File: src/rtl/switchbox_config_loader.sv
// Switch-box config loader: receives a word-streamed, XOR-checksummed frame into a shadow
// register and commits it atomically to config_out. Readback option: SWITCHBOX_CONFIG_LOADER_READBACK_EN.
//
// state      | meaning
// S_IDLE     | waiting for start (or rb_req when readback is built)
// S_LOAD     | accepting NUM_WORDS data words into the shadow register
// S_CHECK    | accepting the checksum word; commit on match, flag error otherwise
// S_READBACK | streaming config_out words plus their checksum (option only)
module switchbox_config_loader #(
  parameter int CONFIG_WIDTH = 112,
  parameter int WORD_WIDTH   = 8
) (
  input  logic                    clock,
  input  logic                    reset,
  input  logic                    start,
  input  logic [WORD_WIDTH-1:0]   word_in,
  input  logic                    word_valid,
  output logic                    word_ready,
  output logic [CONFIG_WIDTH-1:0] config_out,
  output logic                    config_valid,
  output logic                    busy,
  output logic                    done,
  output logic                    error
`ifdef SWITCHBOX_CONFIG_LOADER_READBACK_EN
  ,
  input  logic                    rb_req,
  output logic [WORD_WIDTH-1:0]   rb_word,
  output logic                    rb_valid,
  input  logic                    rb_ready
`endif
);

  localparam int NUM_WORDS = (CONFIG_WIDTH + WORD_WIDTH - 1) / WORD_WIDTH;
  localparam int SHADOW_W  = NUM_WORDS * WORD_WIDTH;
  localparam int CNT_W     = $clog2(NUM_WORDS + 1);
  localparam logic [CNT_W-1:0] LAST_IDX = CNT_W'(NUM_WORDS - 1);

  typedef enum logic [1:0] {
    S_IDLE,
    S_LOAD,
    S_CHECK
`ifdef SWITCHBOX_CONFIG_LOADER_READBACK_EN
    ,
    S_READBACK
`endif
  } state_t;

  state_t                state, state_next;
  logic [SHADOW_W-1:0]   shadow;
  logic [CNT_W-1:0]      counter;
  logic [WORD_WIDTH-1:0] checksum;
  logic                  clear_frame, take_word, commit, flag_error;

`ifdef SWITCHBOX_CONFIG_LOADER_READBACK_EN
  localparam logic [CNT_W-1:0] SUM_IDX = CNT_W'(NUM_WORDS);
  logic                  rb_step;
  logic [SHADOW_W-1:0]   config_pad;
  logic [WORD_WIDTH-1:0] rb_mux;

  // Last word is zero-padded above CONFIG_WIDTH; index NUM_WORDS selects the running checksum.
  assign config_pad = SHADOW_W'(config_out);

  always_comb begin
    rb_mux = checksum;
    for (int i = 0; i < NUM_WORDS; i++) begin
      if (counter == CNT_W'(i)) rb_mux = config_pad[i*WORD_WIDTH +: WORD_WIDTH];
    end
    rb_valid = (state == S_READBACK);
    rb_word  = (state == S_READBACK) ? rb_mux : '0;
  end
`endif

  always_ff @(posedge clock) begin
    if (reset) state <= S_IDLE;
    else       state <= state_next;
  end

  always_comb begin
    state_next  = state;
    word_ready  = 1'b0;
    busy        = 1'b0;
    clear_frame = 1'b0;
    take_word   = 1'b0;
    commit      = 1'b0;
    flag_error  = 1'b0;
`ifdef SWITCHBOX_CONFIG_LOADER_READBACK_EN
    rb_step     = 1'b0;
`endif
    case (state)
      S_IDLE: begin
        if (start) begin
          clear_frame = 1'b1;
          state_next  = S_LOAD;
        end
`ifdef SWITCHBOX_CONFIG_LOADER_READBACK_EN
        else if (rb_req) begin
          clear_frame = 1'b1;
          state_next  = S_READBACK;
        end
`endif
      end
      S_LOAD: begin
        word_ready = 1'b1;
        busy       = 1'b1;
        if (start) begin
          clear_frame = 1'b1;
        end else if (word_valid) begin
          take_word = 1'b1;
          if (counter == LAST_IDX) state_next = S_CHECK;
        end
      end
      S_CHECK: begin
        word_ready = 1'b1;
        busy       = 1'b1;
        if (start) begin
          clear_frame = 1'b1;
          state_next  = S_LOAD;
        end else if (word_valid) begin
          if (word_in == checksum) commit     = 1'b1;
          else                     flag_error = 1'b1;
          state_next = S_IDLE;
        end
      end
`ifdef SWITCHBOX_CONFIG_LOADER_READBACK_EN
      S_READBACK: begin
        busy = 1'b1;
        if (start) begin
          clear_frame = 1'b1;
          state_next  = S_LOAD;
        end else if (rb_ready) begin
          rb_step = 1'b1;
          if (counter == SUM_IDX) state_next = S_IDLE;
        end
      end
`endif
      default: state_next = S_IDLE;
    endcase
  end

  always_ff @(posedge clock) begin
    if (reset) begin
      shadow       <= '0;
      counter      <= '0;
      checksum     <= '0;
      config_out   <= '0;
      config_valid <= 1'b0;
      done         <= 1'b0;
      error        <= 1'b0;
    end else begin
      done <= 1'b0;
      if (start)      error <= 1'b0;
      if (flag_error) error <= 1'b1;
      if (clear_frame) begin
        counter  <= '0;
        checksum <= '0;
      end
      if (take_word) begin
        for (int i = 0; i < NUM_WORDS; i++) begin
          if (counter == CNT_W'(i)) shadow[i*WORD_WIDTH +: WORD_WIDTH] <= word_in;
        end
        checksum <= checksum ^ word_in;
        counter  <= counter + 1'b1;
      end
      // Only full, checksum-verified frames ever reach config_out.
      if (commit) begin
        config_out   <= shadow[CONFIG_WIDTH-1:0];
        config_valid <= 1'b1;
        done         <= 1'b1;
      end
`ifdef SWITCHBOX_CONFIG_LOADER_READBACK_EN
      if (rb_step) begin
        checksum <= checksum ^ rb_word;
        counter  <= counter + 1'b1;
      end
`endif
    end
  end

endmodule
File: config.mk
export PLATFORM = asap7
export DESIGN_NAME = switchbox_config_loader
export DESIGN_NICKNAME = d
export VERILOG_FILES = /design/src/rtl/switchbox_config_loader.sv
export SDC_FILE = /design/constraint.sdc
export NUM_CORES = 1
export LEC_CHECK = 0
export ABC_AREA = 0
export BUFFER_PORTS_ARGS = -buffer_cell BUFx2_ASAP7_75t_R
export CORE_UTILIZATION = 50
export CORNER = TC
export DETAILED_ROUTE_END_ITERATION = 16
export GPL_TIMING_DRIVEN = 0
export PLACE_DENSITY = 0.77
export SKIP_CTS_REPAIR_TIMING = 1
export SYNTH_ARGS = -nofsm -noshare
export SYNTH_HDL_FRONTEND = slang
export SYNTH_SLANG_ARGS = --single-unit
File: constraint.sdc
# times in ps, capacitances in fF
create_clock -name clock -period 370 [get_ports clock]
set_input_delay 55.5 -clock clock [delete_from_list [all_inputs] [get_ports clock]]
set_output_delay 55.5 -clock clock [all_outputs]
set_load 5 [all_outputs]
Yosys cells after proc, flatten, opt, wreduce, memory -nomap -nowiden. Cells that the tools add are included. W data, S select, Z words.

Register bits: 241. Bits of input ports: 12. Word-level logic and storage cells: 93.

Add/sub/neg operators: 1. Equality and inequality tests: 21. Muxes and demuxes: 28. Bitwise logic cells: 1. Reduce and logical (&&, ||, !) cells: 21.

Operators by type and width (count): $reduce_and A2 Y1 (14); $eq A4 B4 Y1 const B (6); $mux W1 (17); $eq A4 B3 Y1 const B (4); $mux W8 (2); $mux W2 (6); $eq A4 B2 Y1 const B (2); $eq A8 B8 Y1 (1); $mux W4 (2); $ne A2 B2 Y1 const B (4); $xor A8 B8 Y8 (1); $pmux W2 S3 (1); $reduce_and A5 Y1 (1); $add A4 B1 Y4 const B (1); $eq A4 B1 Y1 const B (1); $logic_not A4 Y1 (1); $reduce_bool A2 Y1 (2); $ne A3 B3 Y1 const B (1); $reduce_or A3 Y1 (1); $eq A2 B1 Y1 const B (1); $eq A2 B2 Y1 const B (1); $logic_not A2 Y1 (1); $reduce_or A2 Y1 (1).

Longest topological paths before layout. Gate-level depths: netlist of the first run.

Depth in word-level cells: 6. Depth in mapped cells: 7. Depth with buffers taken out: 4.

Least setup slack after synthesis of the first run. Ideal clock, no wire load.

Kind: register -> register. From: reg counter[2]. To: reg shadow[10]. Data arrival time: 249.9 ps. Data required time: 349.8 ps. Setup slack: 100.0 ps. Stages on the path, launching flop included: 7. Path buffers: 2. Path through: DFFHQNx1 -> INVx2 -> OR5x1 -> BUFx3 -> BUFx3 -> NOR2x1 -> OA211x2.

Cells in the longest elaborated chain, start to end: 2.

RTL lines: start: declaration (RTL line 50) `logic [CNT_W-1:0] counter;`; start signal: assignment (RTL line 162) `counter <= counter + 1'b1;`; $eq A4 B1 Y1 (RTL line 159) `if (counter == CNT_W'(i)) shadow[i*WORD_WIDTH +: WORD_WIDTH] <= word_in;`; $reduce_and A2 Y1 (no source line); end signal: indexed assignment (RTL line 159); end: declaration (RTL line 49) `logic [SHADOW_W-1:0] shadow;`.

Every way passes these cells. A chain may end at the register's enable or synchronous reset.

Worst setup path in the final report of the first run.
From: reg state[0]. To: out word_ready.

Cells in the longest elaborated chain, start to end: 3. Elaborated cells on any way between the ends: 4. Classes of those cells: eq/ne (2); mux (1); reduce/logical (1).

RTL lines: start: declaration (RTL line 48) `state_t state, state_next;`; start signal: assignment (RTL line 75) `else state <= state_next;`; $eq A2 B2 Y1 or $eq A2 B1 Y1 (tied branches) (RTL line 89) `case (state)`; $reduce_or A2 Y1 (no source line) *; $mux W1 * (RTL line 89); end: declaration (RTL line 18) `output logic word_ready,`.

Every way passes the cells marked *; elsewhere a longest branch is shown, timed or not.

==> results.env, run 1 <==
WORST-R2R-SETUP-SLACK_PS=58
POST_SYNTH_INST_COUNT=1154
FINAL_NET_COUNT=1322
R2R_START='state[0]'
VIA_COUNT=10970
TIMING.FINAL.SETUP_VIOLATIONS=0
SEQ_POWER_SHARE_PCT=53.2
MAXCAPVIOLCOUNT=0
POWER_DENSITY_nW_PER_UM2=8194
STDCELL_AREA_UM2=178.6
GRT_FIRST_PASS_WIRELENGTH_UM=5163
SYNTHTOPCELLSBYAREA='DFFHQNx1_ASAP7_75t_R (44%), AOI211x1_ASAP7_75t_R (13%), OA211x2_ASAP7_75t_R (7.9%)'
ROUTE.ANTENNA.REMAINING_NETS=0
FLOORPLAN.INITIALDENSITY_PCT=50.86
DIE_HEIGHT_UM=19.81
PLACED_CELL_AREA_UM2=171.5
BUFFERS_ON_PORTS=126
CELL_DEPTH_OF_THE_WORST_FLOP_TO_FLOP_PATH=6
P_LEAK_nW=167.1
CRITICAL_PATH.STARTPOINT_TYPE='flip-flop'
MAX_SLEW.WORST_PIN.SLEW_PS=81.51
DRT-INITIAL-DRC-COUNT=405
FINAL_UTIL_PCT=57.30
YOSYSSEQAREASHARE_PCT=44.32
POWER.SWITCHING_FRACTION_PCT=21.93
YOSYS_REGISTER_BITS=241
MIN-DELAY-PATH-CLASS='in -> reg'
CTS-BUFFERS-INSERTED=28
POST_SYNTH_NUM_CELL_TYPES=29
HPWLAFTERDP_UM=2326
CELLINTERNALPOWER_mW=1.143
PLACE_CONGESTION=0.5660
VDD_DROP_MAX_mV=2.534
CLOCK_SINK_COUNT=241
REMAINING_MAX_SLEW_BUDGET_AT_THE_TIGHTEST_PIN_PCT=74.53
SEQ_AREA_UM2=70.28
FINALWORSTPATHREQUIREDPERIOD_PS=349.6
WORST-SETUP-PATH-TYPE='reg -> out'
TIMING.CRITICAL_PATH.FANOUT_MAX=19
FLOORPLAN.ROWS=65
TIMING.RR.END='config_out[81]'
HOLD_VIOL=0
DRT-VIAS-PER-INSTANCE=7.503
DRC=0
SYNTHESIS.NETS=1166
PATH_CLK_SLEW_PS=17
TIMING.CRITICAL_PATH.TO_TYPE='primary output'
FIRST_GLOBAL_VIAS=10130
POST_SYNTH_INSTANCE_AREA_UM2=158.6
GLOBALROUTETOTALUTIL_PCT=10.09
FIRST_PASS_ITERS=4
SYNTHDOMINANTCELLAREASHARE_PCT=44.32
MIN_PATH_CELLS=4
H_TREE_LVLS=1
DETAIL_ROUTE.WIRELENGTH_UM=3325
AREA_ENCLOSED_BY_THE_DIE_BOUNDARY_UM2=392.4
ANTENNADIODECOUNT=0
SYNTHESIS_WARNING_TOTAL=1
FLOORPLAN.CORE_AREA_UM2=311.8
TIMING.HOLD.WORST_ENDPOINT='checksum[6]'
ACHIEVABLE-FREQUENCY_MHz=2860
CLOCK_LATENCY_PS=100
TRITONCTS='built'
SYNTH_AREA_PER_CELL_UM2=0.1374
SETUP_REPAIR_AFTER_GLOBAL_ROUTING_MISSED_ITS_MARGIN='false'
FIN_WORST_SKEW_PS=8.357
CLOCKPOWERSHARE_PCT=41.7
FLOORPLAN_DIE_WIDTH_UM=19.81
SYNTHTOLAYOUTAREAGROWTH_PCT=12.66
WL_PER_CELL_UM=2.274
LAYOUT-DRIVE-GT1-SHARE_PCT=33.11
PIN_COUNT=129
OUTCOME='finished clean'
GRT_MAX_DEGREE=14
TIMING.CRITICAL_PATH.ARRIVAL_PS=294
SLEW_VIOL_FINAL=0
SYNTH_AREA_LEADER_CELL='DFFHQNx1_ASAP7_75t_R'
P_SWITCHING_mW=0.3211
CRIT_REQUIRED_PS=315
MIN-DELAY-START='word_in[6]'
CTS.ROOT.BUFFER_CELL='BUFx4_ASAP7_75t_R'
FILLERS=1640
GRT.OVERFLOW.TOTAL=0
MULTI_INPUT_AREA_UM2=67.99
POWER.COMBINATIONAL.FRACTION_PCT=5.1
FINAL_MIN_PERIOD_OVER_CLOCK_PERIOD_PCT=94.49
CLOCK_PATH_BUFFERS=3
## kinds of logic (layout without fill, tap and decap cells)
logic type | Yosys count | in the layout | share of synthesized area, %
AOI/OAI and AO/OA | 304 | 304 | 26.70
xor gates and xnor gates | 9 | 9 | 0.9103
buffers and inverters | 354 | 532 | 12.81
DFF | 241 | 241 | 44.32
and+or+nand+nor | 246 | 246 | 15.26
## state kept, by name, indices dropped and copies added (netlist names)
register      flops
config_out      112
state             2
done              1
counter           4
checksum          8
error             1
shadow          112
config_valid      1
## per-stage QoR
step	hold WS [ps]	instances	setup WS [ps]	power [mW]	setup TNS, ps
CTS	-10.69	1462	-2.500	1.466	-2.500
global route	3.532	1462	6.340	1.494	0
finish	8.513	1462	20.39	1.464	0
global placement	53.69	1410	68.21	0.8777	0
detailed placement	54.34	1410	68.72	0.8783	0
floorplan	52.05	1154	99.95	0.8612	0
## per-layer routing
metal	track usage [%]	up-vias	wire (um)
M4	2.622	122	391
M3	19.97	678	1566
M2	24.58	5810	1263
M1	-	4360	-
M5	2.014	0	104
M7	0	-	0
M6	0	0	0
## power by group through the flow
stage               clock, mW  sequential (mW)  combinational [mW]
global placement            0            0.804              0.0736
finish                  0.610            0.779              0.0751
detailed placement          0            0.804              0.0742
floorplan                   0            0.804              0.0574
CTS                     0.613            0.779              0.0744
global route            0.639            0.777              0.0778
## how the worst max path moves through the flow
stage               startpoint         endpoint  cells past startpoint
finish                state[0]       word_ready                      4
global route          state[0]       word_ready                      4
CTS                   state[0]       word_ready                      5
detailed placement  word_in[5]  config_out[111]                      7
global placement         start       shadow[53]                      7
floorplan           counter[2]       shadow[10]                      6
## layout make-up
cell class / count / share of cell area, %
Multi-Input combinational cell: 559 / 38.06
Clock buffer: 52 / 3.975
Buffer: 116 / 5.484
Sequential cell: 241 / 39.34
Timing Repair Buffer: 127 / 5.182
Inverter: 237 / 5.843
Tap cell: 130 / 2.122
## cell usage after synthesis
| cell type | instances |
|---|---|
| AND2x2_ASAP7_75t_R | 7 |
| AND3x1_ASAP7_75t_R | 4 |
| AND4x1_ASAP7_75t_R | 121 |
| AND4x2_ASAP7_75t_R | 3 |
| AND5x1_ASAP7_75t_R | 4 |
| AO21x1_ASAP7_75t_R | 43 |
| AO31x2_ASAP7_75t_R | 9 |
| AOI211x1_ASAP7_75t_R | 122 |
| AOI21x1_ASAP7_75t_R | 13 |
| BUFx2_ASAP7_75t_R | 83 |
| BUFx3_ASAP7_75t_R | 16 |
| BUFx4f_ASAP7_75t_R | 7 |
| BUFx6f_ASAP7_75t_R | 11 |
| DFFHQNx1_ASAP7_75t_R | 241 |
| INVx1_ASAP7_75t_R | 233 |
| INVx2_ASAP7_75t_R | 3 |
| INVx3_ASAP7_75t_R | 1 |
| NAND2x1_ASAP7_75t_R | 8 |
| NAND3x1_ASAP7_75t_R | 1 |
| NAND3x2_ASAP7_75t_R | 1 |
| NOR2x1_ASAP7_75t_R | 10 |
| OA211x2_ASAP7_75t_R | 107 |
| OA21x2_ASAP7_75t_R | 2 |
| OAI21x1_ASAP7_75t_R | 8 |
| OR2x2_ASAP7_75t_R | 4 |
| OR3x1_ASAP7_75t_R | 65 |
| OR4x1_ASAP7_75t_R | 6 |
| OR5x1_ASAP7_75t_R | 12 |
| XOR2x2_ASAP7_75t_R | 9 |
## critical path: stages (launching register included)
cell                  delay [ps]
DFFHQNx1_ASAP7_75t_R          54
BUFx2_ASAP7_75t_R             47
XOR2x2_ASAP7_75t_R            48
BUFx2_ASAP7_75t_R             19
BUFx2_ASAP7_75t_R             26
## cells in the final DEF, fill, tap and decap left out, drive strengths merged, types with 12 or more instances in the layout
cell / synthesis / layout
OR3: 65 / 65
DFFHQN: 241 / 241
BUF: 117 / 295
OA211: 107 / 107
INV: 237 / 237
AND4: 124 / 124
AOI21: 13 / 13
AO21: 43 / 43
AOI211: 122 / 122
OR5: 12 / 12
Note: power is estimated with default switching activity, not from simulation.
==> run 2, diff against run 1 <==
Settings changed: CORE_UTILIZATION 50 to 25, PLACE_DENSITY 0.77 to 0.49.
==> results.env, run 2 (synthesis results as in run 1) <==
AREA_ENCLOSED_BY_THE_DIE_BOUNDARY_UM2=739.0
SLEW_VIOL_FINAL=0
LAYOUT-DRIVE-GT1-SHARE_PCT=31.57
WL_PER_CELL_UM=2.658
FINALWORSTPATHREQUIREDPERIOD_PS=356.0
MAX_SLEW.WORST_PIN.SLEW_PS=83.21
TIMING.CRITICAL_PATH.ARRIVAL_PS=301
CLOCK_SINK_COUNT=241
CTS-BUFFERS-INSERTED=15
HPWLAFTERDP_UM=2908
VIA_COUNT=11160
CTS.ROOT.BUFFER_CELL='BUFx8_ASAP7_75t_R'
DRT-VIAS-PER-INSTANCE=7.282
CRIT_REQUIRED_PS=315
CLOCK_PATH_BUFFERS=3
SETUP_TOTAL_NEGATIVE_SLACK_PS=0
MOST-COMMON-LAYOUT-CELLS='DFFHQNx1_ASAP7_75t_R (241), INVx1_ASAP7_75t_R (233), BUFx2_ASAP7_75t_R (210), AOI211x1_ASAP7_75t_R (122), AND4x1_ASAP7_75t_R (121)'
WORST-SETUP-PATH-TYPE='reg -> out'
ROUTE.ANTENNA.REMAINING_NETS=0
P_LEAK_nW=165.6
MULTI_INPUT_AREA_UM2=67.99
HOLD_VIOL=0
PIN_COUNT=129
DIE_HEIGHT_UM=27.19
FINAL_MIN_PERIOD_OVER_CLOCK_PERIOD_PCT=96.22
DRC=0
VDD_DROP_MAX_mV=2.886
TIMING.FINAL.SETUP_VIOLATIONS=0
PLACE_CONGESTION=0.5601
GRT.OVERFLOW.TOTAL=0
TIMING.CRITICAL_PATH.TO_TYPE='primary output'
DETAIL_ROUTE.WIRELENGTH_UM=4074
FIN_WORST_SKEW_PS=7.657
TRITONCTS='built'
SETUP_REPAIR_AFTER_GLOBAL_ROUTING_MISSED_ITS_MARGIN='false'
CRITICAL_PATH.STARTPOINT_TYPE='flip-flop'
FLOORPLAN.CORE_AREA_UM2=623.7
FIN_HOLD_WS_PS=9.103
FIRST_GLOBAL_VIAS=10260
FLOORPLAN_DIE_WIDTH_UM=27.19
REG_TOP3='config_out: 112 flops, shadow: 112 flops, checksum: 8 flops'
OUTCOME='finished clean'
DRT-INITIAL-DRC-COUNT=265
FLOORPLAN.ROWS=92
FILLERS=2848
FLOORPLAN.INITIALDENSITY_PCT=25.42
FINAL_NET_COUNT=1309
ACHIEVABLE-FREQUENCY_MHz=2809
TIMING.CRITICAL_PATH.FANOUT_MAX=10
FIRST_PASS_ITERS=4
GLOBALROUTETOTALUTIL_PCT=6.493
REMAINING_MAX_SLEW_BUDGET_AT_THE_TIGHTEST_PIN_PCT=74.00
H_TREE_LVLS=1
LAYOUT.CELLS.MOST_COMMON='DFFHQNx1_ASAP7_75t_R'
SYNTHTOLAYOUTAREAGROWTH_PCT=13.23
MIN-DELAY-PATH-CLASS='in -> reg'
ANTENNADIODECOUNT=0
GRT_FIRST_PASS_WIRELENGTH_UM=6022
GRT_MAX_DEGREE=23
MAXCAPVIOLCOUNT=0
SEQ_AREA_UM2=70.28
BUFFERS_ON_PORTS=126
PATH_CLK_SLEW_PS=16
CLOCK_LATENCY_PS=85
POWER_DENSITY_nW_PER_UM2=7774
==> run 2: changes by cell type in the layout (fill, tap and decap cells not counted) <==
| cell | delta |
|---|---|
| BUFx10_ASAP7_75t_R | -2 |
| BUFx4f_ASAP7_75t_R | -3 |
| BUFx8_ASAP7_75t_R | -23 |
| BUFx16f_ASAP7_75t_R | +12 |
| BUFx2_ASAP7_75t_R | -13 |
| BUFx4_ASAP7_75t_R | -3 |
| INVx3_ASAP7_75t_R | +2 |
==> run 2: worst paths after layout <==
kind / from / to / slack [ps] / depth (start not counted)
min reg2reg: config_valid / config_valid / 54 / 1
max reg2reg: counter[2] / shadow[8] / 69 / 6
max: state[0] / word_ready / 14 / 5
min: word_valid / state[1] / 9 / 3
==> run 2: critical path, stage by stage, from the launching register on <==
cell and delay [ps]:
DFFHQNx1_ASAP7_75t_R 54, BUFx2_ASAP7_75t_R 35, BUFx2_ASAP7_75t_R 39, XOR2x2_ASAP7_75t_R 44, BUFx2_ASAP7_75t_R 19, BUFx2_ASAP7_75t_R 26
==> run 2: final cells by class <==
| class | count | share of cell area [%] |
|---|---|---|
| Sequential cell | 241 | 39.14 |
| Multi-Input combinational cell | 559 | 37.86 |
| Inverter | 237 | 5.814 |
| Buffer | 117 | 5.497 |
| Timing Repair Buffer | 126 | 5.116 |
| Tap cell | 231 | 3.752 |
| Clock buffer | 20 | 2.736 |
| Clock inverter | 2 | 0.08120 |
==> run 2: power by group <==
group / switching (mW) / internal (mW)
clock: 0.265 / 0.275
combinational: 0.0548 / 0.0222
sequential: 0.00190 / 0.776
==> run 2: metal layers <==
layer / track usage (%) / up-vias / wire (um)
M1: - / 4318 / -
M2: 16.52 / 6223 / 1796
M3: 12.60 / 537 / 1903
M4: 1.507 / 86 / 290
M5: 0.9403 / 0 / 84
M6: 0 / 0 / 0
M7: 0 / - / 0
==> run 2: stage by stage <==
stage | setup WS, ps | util (%) | std cells | power (mW) | cell area, um^2
detailed placement | 60.55 | 27.98 | 1511 | 0.8814 | 174.5
floorplan | 99.95 | - | 1154 | 0.8612 | 158.6
global placement | 60.13 | 27.98 | 1511 | 0.8808 | 174.5
CTS | 9.635 | 28.79 | 1533 | 1.407 | 179.6
global route | 0.8030 | 28.79 | 1533 | 1.430 | 179.6
finish | 14.00 | 28.79 | 1533 | 1.396 | 179.6
==> run 3, diff against run 2 <==
Settings changed: RECOVER_POWER set to 25.
==> results.env, run 3 (synthesis results as in run 1) <==
OUTCOME='finished clean'
WORST-PATH-BUF-INV=4
FLOORPLAN.ROWS=92
WL_M2_UM=1796
FIRST_PASS_ITERS=4
HOLD_VIOL=0
GLOBALROUTETOTALUTIL_PCT=6.493
WL_PER_CELL_UM=2.658
FIN_WORST_SKEW_PS=7.657
MAX_SLEW.WORST_PIN.SLEW_PS=83.21
FINALWORSTPATHREQUIREDPERIOD_PS=356.0
CTS-BUFFERS-INSERTED=15
TIMING.CRITICAL_PATH.FANOUT_MAX=10
FINAL_NET_COUNT=1309
SETUP_TOTAL_NEGATIVE_SLACK_PS=0
CLOCK_SINK_COUNT=241
GRT_FIRST_PASS_WIRELENGTH_UM=6022
HPWLAFTERDP_UM=2908
CLOCK_LATENCY_PS=85
CRITICAL_PATH.STARTPOINT_TYPE='flip-flop'
FINAL_MIN_PERIOD_OVER_CLOCK_PERIOD_PCT=96.22
TIMING.CRITICAL_PATH.ARRIVAL_PS=301
TIMING.CRITICAL_PATH.TO_TYPE='primary output'
FLOORPLAN.INITIALDENSITY_PCT=25.42
FLOORPLAN_DIE_WIDTH_UM=27.19
BUFFERS_ON_PORTS=126
CLOCKPOWERSHARE_PCT=38.7
CRITPATHMAXSTAGEDELAY_PS=54
MIN-DELAY-PATH-CLASS='in -> reg'
TIMING.FINAL.SETUP_VIOLATIONS=0
ROUTE.ANTENNA.REMAINING_NETS=0
WORST-SETUP-PATH-TYPE='reg -> out'
MAXCAPVIOLCOUNT=0
CTS.ROOT.BUFFER_CELL='BUFx8_ASAP7_75t_R'
SLEW_VIOL_FINAL=0
CELLINTERNALPOWER_mW=1.074
M4WIRELENGTH_UM=290
POWER_DENSITY_nW_PER_UM2=7775
LAYOUT-DRIVE-GT1-SHARE_PCT=31.49
POWER.SWITCHING_FRACTION_PCT=23.07
REMAINING_MAX_SLEW_BUDGET_AT_THE_TIGHTEST_PIN_PCT=74.00
GRT_MAX_DEGREE=23
PATH_CLK_SLEW_PS=16
DRT-INITIAL-DRC-COUNT=265
DRC=0
LAYOUT.CELLS.MOST_COMMON='DFFHQNx1_ASAP7_75t_R'
FINAL_UTIL_PCT=28.78
FIRST_GLOBAL_VIAS=10260
REG_TOP3='config_out: 112 flops, shadow: 112 flops, checksum: 8 flops'
SYNTHTOLAYOUTAREAGROWTH_PCT=13.22
PATH_COMMON_CELL='BUFx2_ASAP7_75t_R'
WL_M3_UM=1903
CPLARGESTDELAYFAMILY='buffers and inverters'
P_SWITCHING_mW=0.3220
H_TREE_LVLS=1
CRIT_REQUIRED_PS=315
PIN_COUNT=129
SETUP_REPAIR_AFTER_GLOBAL_ROUTING_MISSED_ITS_MARGIN='false'
DETAIL_ROUTE.WIRELENGTH_UM=4074
POWER.COMBINATIONAL.FRACTION_PCT=5.5
DIE_HEIGHT_UM=27.19
VIA_COUNT=11160
CLOCK_PATH_BUFFERS=3
TRITONCTS='built'
VDD_DROP_MAX_mV=2.886
PLACE_CONGESTION=0.5601
ANTENNADIODECOUNT=0
GRT.OVERFLOW.TOTAL=0
WORST-R2R-SETUP-SLACK_PS=55
FLOORPLAN.CORE_AREA_UM2=623.7
MOST-COMMON-LAYOUT-CELLS='DFFHQNx1_ASAP7_75t_R (241), INVx1_ASAP7_75t_R (234), BUFx2_ASAP7_75t_R (210), AOI211x1_ASAP7_75t_R (122), AND4x1_ASAP7_75t_R (121)'
ACHIEVABLE-FREQUENCY_MHz=2809
CRITPATHSLOWESTCELL='DFFHQNx1_ASAP7_75t_R'
AREA_ENCLOSED_BY_THE_DIE_BOUNDARY_UM2=739.0
P_LEAK_nW=165.6
SEQ_POWER_SHARE_PCT=55.8
DRT-VIAS-PER-INSTANCE=7.282
CRIT_PATH_CELL_TRACE='BUFx2, BUFx2, XOR2x2, BUFx2, BUFx2'
## run 3: worst reg2reg max path, delay by kind of cell (launching register included)
family | cells | stage delay, ps
simple gates | 2 | 85
flops | 1 | 73
compound gates | 1 | 37
buf+inv | 3 | 103
## run 3: layout make-up
type | count | area [um^2]
fillers | 2847 | 444.2
flip-flops and latches | 241 | 70.28
multi-input cells | 559 | 67.99
inverters | 237 | 10.42
plain buffers | 117 | 9.871
repair buffers | 126 | 9.185
well taps | 231 | 6.736
clock buffers | 20 | 4.913
clock inverters | 2 | 0.1458
## run 3: worst paths after layout
path,to,start,depth (start not counted)
worst min-delay path,state[1],word_valid,3
worst min register to register,config_valid,config_valid,1
worst max-delay path,word_ready,state[0],5
worst max register to register,shadow[8],counter[2],6
## run 3: metrics by stage
step           instances  total power, mW  cell area (um^2)  hold slack [ps]  setup slack [ps]
2_1_floorplan       1154           0.8612             158.6            52.05             99.95
3_3_place_gp        1511           0.8808             174.5            53.96             60.13
3_5_place_dp        1511           0.8814             174.5            54.48             60.55
4_1_cts             1533            1.407             179.6            6.611             9.635
5_1_grt             1533            1.430             179.5            7.177            0.8030
6_report            1533            1.396             179.5            9.103             14.00
## run 3: routing by layer
metal	vias up	track usage [%]	share of wire [%]
M1	4318	-	-
M2	6223	16.52	44
M3	537	12.60	47
M4	86	1.507	7.1
M5	0	0.9403	2.1
M6	0	0	0
M7	-	0	0
## run 3: power groups by stage
stage | clock [mW] | combinational [mW] | sequential (mW)
floorplan | 0 | 0.0574 | 0.804
global placement | 0 | 0.0766 | 0.804
detailed placement | 0 | 0.0772 | 0.804
CTS | 0.550 | 0.0774 | 0.779
global route | 0.572 | 0.0809 | 0.776
finish | 0.540 | 0.0771 | 0.778
